File: config.mk
export PLATFORM = ihp-sg13g2
export DESIGN_NAME = status_type2_merger
export DESIGN_NICKNAME = d
export VERILOG_FILES = /design/src/rtl/status_pkg.sv /design/src/rtl/status_sync_fifo.sv /design/src/rtl/status_type2_merger.sv
export SDC_FILE = /design/constraint.sdc
export NUM_CORES = 2
export LEC_CHECK = 0
export ABC_AREA = 1
export BUFFER_PORTS_ARGS = -buffer_cell sg13g2_buf_2
export CELL_PAD_IN_SITES_DETAIL_PLACEMENT = 0
export CELL_PAD_IN_SITES_GLOBAL_PLACEMENT = 2
export CORE_MARGIN = 25
export CORE_UTILIZATION = 30
export DETAILED_ROUTE_END_ITERATION = 8
export PLACE_DENSITY_LB_ADDON = 0.25
export SYNTH_ARGS = -nofsm -noshare
export SYNTH_HDL_FRONTEND = slang
export SYNTH_SLANG_ARGS = --single-unit
File: constraint.sdc
create_clock -name clk -period 1.8 [get_ports clk]
set_input_delay 0.09 -clock clk [delete_from_list [all_inputs] [get_ports clk]]
set_output_delay 0.09 -clock clk [all_outputs]
set_load 0.005 [all_outputs]
File: src/rtl/status_pkg.sv
// Shared constants and entry layout for the type-2 status merger.
// Entry is {id, info}: id names the source channel of the status word.
package status_pkg;

    localparam int STATUS_W = 64;
    localparam int NUM_CH   = 4;
    localparam int ID_W     = 2;

    typedef struct packed {
        logic [ID_W-1:0]     id;
        logic [STATUS_W-1:0] info;
    } status_entry_t;

endpackage

File: src/rtl/status_sync_fifo.sv
// Show-ahead synchronous FIFO, async active-low reset.
// Ports: push/wdata in, pop in, rdata (head, 0 when empty), full, empty, count.
module status_sync_fifo #(
    parameter  int WIDTH = 66,
    parameter  int DEPTH = 8,
    localparam int AW    = $clog2(DEPTH),
    localparam int CW    = AW + 1
) (
    input  logic             clk,
    input  logic             rst_n,
    input  logic             push,
    input  logic [WIDTH-1:0] wdata,
    input  logic             pop,
    output logic [WIDTH-1:0] rdata,
    output logic             full,
    output logic             empty,
    output logic [CW-1:0]    count
);

    logic [WIDTH-1:0] r_mem [DEPTH];
    logic [AW-1:0]    r_wr;
    logic [AW-1:0]    r_rd;
    logic [CW-1:0]    r_count;
    logic             w_pop;
    logic             w_push;

    assign empty = (r_count == '0);
    assign full  = (r_count == CW'(DEPTH));
    assign count = r_count;

    // A full FIFO still accepts a write when the head leaves on the same edge.
    assign w_pop  = pop & ~empty;
    assign w_push = push & (~full | w_pop);

    // Head is forced to zero while empty so nothing stale is ever visible.
    assign rdata = empty ? '0 : r_mem[r_rd];

    always_ff @(posedge clk or negedge rst_n) begin
        if (!rst_n) begin
            r_wr    <= '0;
            r_rd    <= '0;
            r_count <= '0;
            for (int i = 0; i < DEPTH; i++) begin
                r_mem[i] <= '0;
            end
        end else begin
            if (w_push) begin
                r_mem[r_wr] <= wdata;
                r_wr        <= r_wr + AW'(1);
            end
            if (w_pop) begin
                r_rd <= r_rd + AW'(1);
            end
            unique case ({w_push, w_pop})
                2'b10:   r_count <= r_count + CW'(1);
                2'b01:   r_count <= r_count - CW'(1);
                default: r_count <= r_count;
            endcase
        end
    end

endmodule

File: src/rtl/status_type2_merger.sv
// Captures up to four type-2 status words, drains them round-robin into a tagged FIFO.
// Ports: info/valid_type2_id0..3 in, module2_busy out, out_info/out_id/out_valid out, out_ready in.
module status_type2_merger
    import status_pkg::*;
#(
    parameter int DATA_W     = STATUS_W,
    parameter int FIFO_DEPTH = 8
) (
    input  logic              clk,
    input  logic              rst_n,
    input  logic [DATA_W-1:0] info_type2_id0,
    input  logic [DATA_W-1:0] info_type2_id1,
    input  logic [DATA_W-1:0] info_type2_id2,
    input  logic [DATA_W-1:0] info_type2_id3,
    input  logic              valid_type2_id0,
    input  logic              valid_type2_id1,
    input  logic              valid_type2_id2,
    input  logic              valid_type2_id3,
    output logic              module2_busy,
    output logic [DATA_W-1:0] out_info,
    output logic [ID_W-1:0]   out_id,
    output logic              out_valid,
    input  logic              out_ready
);

    localparam int EW = ID_W + DATA_W;
    localparam int CW = $clog2(FIFO_DEPTH) + 1;

    logic [DATA_W-1:0] r_data [NUM_CH];
    logic [NUM_CH-1:0] r_occ;
    logic [ID_W-1:0]   r_rr;
    logic              r_busy;

    logic [DATA_W-1:0] w_info [NUM_CH];
    logic [NUM_CH-1:0] w_vld;
    logic [NUM_CH-1:0] w_occ_nxt;
    logic [ID_W-1:0]   w_gnt;
    logic              w_any;
    logic              w_push;
    logic              w_pop;
    logic              w_full;
    logic              w_empty;
    logic [EW-1:0]     w_wdata;
    logic [EW-1:0]     w_rdata;
    logic [CW-1:0]     w_count;
    logic              w_unused;

    assign w_info[0] = info_type2_id0;
    assign w_info[1] = info_type2_id1;
    assign w_info[2] = info_type2_id2;
    assign w_info[3] = info_type2_id3;
    assign w_vld     = {valid_type2_id3, valid_type2_id2,
                        valid_type2_id1, valid_type2_id0};

    // First occupied slot at or after r_rr; descending scan lets the
    // smallest offset win.
    always_comb begin
        w_gnt = r_rr;
        w_any = 1'b0;
        for (int i = NUM_CH - 1; i >= 0; i--) begin
            if (r_occ[r_rr + ID_W'(i)]) begin
                w_gnt = r_rr + ID_W'(i);
                w_any = 1'b1;
            end
        end
    end

    assign w_pop   = ~w_empty & out_ready;
    assign w_push  = w_any & (~w_full | w_pop);
    assign w_wdata = {w_gnt, r_data[w_gnt]};

    // Capture only happens while not busy, i.e. with every slot already empty.
    always_comb begin
        w_occ_nxt = r_occ;
        if (w_push) begin
            w_occ_nxt[w_gnt] = 1'b0;
        end
        if (!r_busy) begin
            w_occ_nxt = w_occ_nxt | w_vld;
        end
    end

    always_ff @(posedge clk or negedge rst_n) begin
        if (!rst_n) begin
            r_occ  <= '0;
            r_rr   <= '0;
            r_busy <= 1'b0;
            for (int c = 0; c < NUM_CH; c++) begin
                r_data[c] <= '0;
            end
        end else begin
            r_occ  <= w_occ_nxt;
            r_busy <= |w_occ_nxt;
            if (w_push) begin
                r_rr <= w_gnt + ID_W'(1);
            end
            for (int c = 0; c < NUM_CH; c++) begin
                if (!r_busy && w_vld[c]) begin
                    r_data[c] <= w_info[c];
                end
            end
        end
    end

    status_sync_fifo #(
        .WIDTH (EW),
        .DEPTH (FIFO_DEPTH)
    ) u_fifo (
        .clk   (clk),
        .rst_n (rst_n),
        .push  (w_push),
        .wdata (w_wdata),
        .pop   (w_pop),
        .rdata (w_rdata),
        .full  (w_full),
        .empty (w_empty),
        .count (w_count)
    );

    assign w_unused     = ^w_count;
    assign module2_busy = r_busy;
    assign out_valid    = ~w_empty;
    assign out_id       = w_rdata[EW-1 -: ID_W];
    assign out_info     = w_rdata[DATA_W-1:0];

endmodule
* Word level (Yosys, flattened, before mapping)
Index checks and enable logic that the tools add are counted.
Operators by class: add/subtract/negate cells 8, magnitude comparators 10, equality and inequality tests 3, mux-type cells 31, bitwise operators 14, reduce and logical (&&, ||, !) cells 10
Operators by type and width (number):
- 528-bit bitwise mux | 1
- 66-bit 2-to-1 mux | 4
- 66-bit binary-select mux with 3-bit select | 1
- 66-bit demux with 3-bit select | 1
- 64-bit binary-select mux with 2-bit select | 1
- 64-bit 2-to-1 mux | 2
- 2-bit by 3-bit less-than comparator with 1-bit output (second input constant) | 5
- 1-bit 2-to-1 mux | 9
- 1-bit binary-select mux with 2-bit select | 4
- 4-bit greater-or-equal comparator (second input constant) | 2
- 2-bit 2-to-1 mux | 4
- 4-bit 2-to-1 mux | 2
- 3-bit inverter with 4-bit output | 2
- 4-bit case mux with 2 select lines | 1
- 3-bit by 1-bit adder with 3-bit output (second input constant) | 2
- 1-bit logical AND | 6
- 2-bit by 1-bit adder with 2-bit output (second input constant) | 2
- 2-bit adder (second input constant) | 2
- 4-bit by 1-bit adder with 4-bit output (second input constant) | 1
- 1-bit bitwise AND | 4
- 4-bit bitwise AND | 1
- 4-bit == test (second input constant) | 1
- 4-bit logical NOT | 1
- 4-bit by 1-bit less-than comparator with 1-bit output (second input constant) | 1
- other kinds (14) | 16
Word-level totals: register bits 801, input port bits 263, word-level logic and storage cells 94

* Logic depth before layout (Yosys ltp)
word-level depth 17, depth in mapped cells 18, gate-level depth less buffers 15

* Hierarchy
From an unflattened synthesis, not the netlist that was laid out.
Unflattened totals: cell total of the unflattened synthesis 3574, area, all modules 67797.8 um^2
Modules (own cells, without submodules):
- status_sync_fifo | instances 1, cells each 2718, area each 46612.3 um^2
- status_type2_merger | instances 1, cells each 856, area each 21185.5 um^2

* Worst setup path after synthesis
Ideal clock, no wire load.
path kind flip-flop to flip-flop, start point register r_rr[0], end point register u_fifo.r_mem[379] in the netlist's numbering, library setup time 0.122 ns, data arrival time 1.248 ns, data required time 1.678 ns, path slack 0.430 ns, cell stages (with the launch flop) 17, period minus slack after synthesis 1.370 ns, cell sequence dfrbpq_1 > buf_16 > inv_16 > nand2_1 > nand2_2 > nand2_1 > nand2_2 > nor2_2 > nand3_1 > nand2_2 > buf_8 > buf_16 > buf_16 > nand3_1 > nand2_2 > buf_8 > a21oi_1
Between the ends: cells in the longest elaborated chain, start to end 12, elaborated cells on any way between the ends 26, those cells by class 3 x add/sub; 20 x mux; 3 x bitwise
Ends and longest elaborated chain:
- from (decl) | line status_type2_merger.sv:31 | logic [ID_W-1:0] r_rr;
- from (signal assigned) | line status_type2_merger.sv:95 | r_rr <= w_gnt + ID_W'(1);
- 2-bit adder | line status_type2_merger.sv:61, status_type2_merger.sv:62
- 1-bit binary-select mux with 2-bit select | line status_type2_merger.sv:61 | if (r_occ[r_rr + ID_W'(i)]) begin
- 1-bit 2-to-1 mux (not written as such) | line status_type2_merger.sv:61
- 2-bit 2-to-1 mux (4 in a row) | line status_type2_merger.sv:61
- 2-bit inverter with 3-bit output (not written as such) | line status_type2_merger.sv:70 | assign w_wdata = {w_gnt, r_data[w_gnt]};
- 64-bit binary-select mux with 2-bit select | line status_type2_merger.sv:70
- 64-bit 2-to-1 mux (not written as such) (2 in a row) | line status_type2_merger.sv:70
- 528-bit bitwise mux | line status_sync_fifo.sv:48 | r_mem[r_wr] <= wdata;
- to (signal, indexed assignment) | line status_sync_fifo.sv:48
- to (decl) | line status_sync_fifo.sv:20 | logic [WIDTH-1:0] r_mem [DEPTH];
Parallel ways exist; a longest one is shown, timed or not. The select of a mux whose other input is x is not followed. A chain may end at the register's enable or synchronous reset.

* Final worst setup path
start point register r_rr[0], end point register u_fifo.r_mem[155] in the netlist's numbering
Same word-level chain as after synthesis.

==> run metrics <==
reported max-cap violation count=0; Initial Util=30.3%; Setup violations, final=0; sequential cell area=0.0392 sq mm; setup ws final=around 0.17 ns; clock buffer depth=3; syn_nets=between 4k and 5k; Fmax=approximately 620 MHz; TritonCTS clock tree=built; startpoint types=flop; H-tree depth=4; Total Nets Final=about 5.2k; initial antenna violation count=0; Antenna diodes=0; clock latency on the worst-skew pair=around 0.37 ns; drt first pass iters=4; largest net degree at the start of global routing=17; Final Hold Viols=0; row cnt=~130; post-DR vias/cell=6.04; first-pass GRT wire length=roughly 250000 um; routed via count=~30k; sequential share of the synthesized area=a little under three fifths; status=finished with violations; CORE AREA=about 0.24 sq mm; total gr overflow=0; DRC=0; GRT Util Overall=roughly 7.7%; full die area=between 0.2 and 0.3 sq mm; layout cell share with drive strength beyond 1=21.2%; fin crit share=between 90 and 100%; WS Path Type=reg2reg; clock skew=approximately 0.013 ns; n_taps=0; failing checks=fanout limit; Post-Syn Instances=~3.8k; Seq cells post-synth=801; most common cell after layout, fill and taps aside=dfrbpq_1; Area Overhead vs Synth=22.8%; measured slew at the worst slew-check pin=about 0.41 ns; Syn Std Cell Area=around 0.07 sq mm; drt initial violations=956; Layout fillers=14.7k; CP max FO=8; cts bufs inserted=around 120; post-DP HPWL=between 100000 and 150000 um; most common flop cell mapped by yosys=dfrbpq_1; critical path endpoint category=flop; synth warn=1; final WL=around 170000 um; Hold Path End=r_data[73]$_DFFE_PN0P_; fin crit period=about 1.6 ns; vias in the first global route=between 30k and 40k; RePlAce Congestion=between 0.5 and 0.6; Worst R2R End=u_fifo.r_mem[155]$_DFFE_PN0P_; hold_ws=between 0.15 and 0.2 ns; commonest non-fill, non-tap cells in the layout=797 x dfrbpq_1, 538 x nor2_1, 517 x a21oi_1; input/output buffers=between 300 and 400; Routed Antenna Nets=0; Routed WL per cell=35.3 um; Slew headroom=83.8%; DIE HEIGHT=537 um; Final Cell Area=approximately 0.088 sq mm; syn avg cell area=approximately 19 sq um; R2R Setup Slk=0.17 ns; RSZ-0062 raised after global routing=yes; CP required=roughly 2.0 ns; Root Buffer=buf_16; Yosys cell types=27; HP Class=in2reg; Ports=between 300 and 400; HP Start=valid_type2_id2; R2R depth=18; CTS Sinks=~800; pre-CTS setup slack=0.0718 ns; die span in x=around 540 um; RR Startpoint=r_rr[0]$_DFFE_PN0P_; area post-placement=roughly 0.076 sq mm; Critical Path AT=around 1.9 ns; Slew Viols, Final=0; worst hold stages=4; max-fanout violation count=1; clk slew on worst S/H paths=approximately 0.03 ns; multi-input combinational cell area=about 0.026 sq mm
worst max-delay path, cell delays in order, from the launching register on:
cell	delay, ns
dfrbpq_1	0.18
buf_8	0.10
inv_16	0.03
nand2_2	0.03
nand2_2	0.06
nand2_1	0.06
nand2_1	0.06
nand2_2	0.04
nand2_2	0.07
nand2_2	0.05
nand2_2	0.09
buf_8	0.12
buf_8	0.09
buf_1	0.08
nand2_1	0.05
nand3_1	0.11
nand2_2	0.05
buf_4	0.13
a21oi_1	0.09
synth_stat cells, types with 10 or more instances:
master    count  share of area [%]
buf_2        23               0.29
nor2_2       12               0.18
mux2_1      256                6.5
and3_1       66                1.2
a21oi_2      68                1.4
nand2_2      82                1.3
nor2_1      539                5.5
inv_1        19               0.15
nand3_1     400                5.1
buf_8       139                4.6
a22oi_1      81                1.2
dfrbpq_1    801                 55
nand2b_1    265                3.4
a21oi_1     518                6.6
buf_4        58                1.2
buf_1       117                1.2
buf_16       19                1.2
nand2_1     344                3.5
xnor2_1      10               0.20
cells by family (layout without fill, tap and decap cells):
kind of cell              count (synthesis)  in the layout  share of synthesized area, %
and+or+nand+nor                        1716           1716                          20.2
DFF                                     801            801                          55.1
muxes                                   256            256                          6.52
buffers and inverters                   383           1485                          8.75
AOI/OAI and AO/OA                       670            670                          9.26
xor gates and xnor gates                 11             11                         0.224
how the worst max path moves through the flow:
stage | start | endpoint | cells after the start
floorplan | r_rr[0]$_DFFE_PN0P_ | u_fifo.r_mem[379]$_DFFE_PN0P_ | 16
global placement | r_rr[0]$_DFFE_PN0P_ | u_fifo.r_mem[295]$_DFFE_PN0P_ | 17
detailed placement | r_rr[0]$_DFFE_PN0P_ | u_fifo.r_mem[97]$_DFFE_PN0P_ | 17
CTS | u_fifo.r_rd[0]$_DFFE_PN0P_ | out_info[17] | 8
global route | u_fifo.r_rd[0]$_DFFE_PN0P_ | out_info[62] | 10
finish | r_rr[0]$_DFFE_PN0P_ | u_fifo.r_mem[155]$_DFFE_PN0P_ | 18
repair_timing:
item / in CTS / in global routing
setup buffers: 0 / 23
setup endpoints to repair: 65 / 486
hold buffers: 259 / 0
pin swaps: 3 / 29
endpoints found under the hold margin: 259 / 0
resized for setup: 70 / 128
routing by layer:
| metal | track usage (%) | routed length (um) |
|---|---|---|
| Metal5 | 0 | 0 |
| Metal3 | 15.2 | 93700 |
| Metal2 | 15.5 | 79600 |
| Metal4 | 0.0557 | 1130 |
sequential cells by signal (all words and copies together), names as in the netlist:
| name | flops |
|---|---|
| r_rr | 2 |
| u_fifo.r_mem | 528 |
| module2_busy | 1 |
| u_fifo.r_wr | 3 |
| r_data | 256 |
| r_occ | 4 |
| u_fifo.count | 4 |
| u_fifo.r_rd | 3 |
stage by stage:
stage                     setup TNS, ns  instances  utilization [%]
final                                 0       4939             37.2
after global routing             -0.117       4939             37.2
after CTS                      -0.00726       4919             36.8
after detailed placement              0       4529             32.4
after global placement                0       4527             32.4
after floorplan                       0       3837                -
area by class of cell:
class,count,share of cell area (%)
inverters,27,0.245
repair buffers,1327,18.7
clock buffers,130,6.74
clock inverters,1,0.00622
flip-flops and latches,801,44.8
multi-input cells,2653,29.5
Power is not shown: default switching activity piles up to over one toggle a cycle in this logic, so the estimate is an artifact.
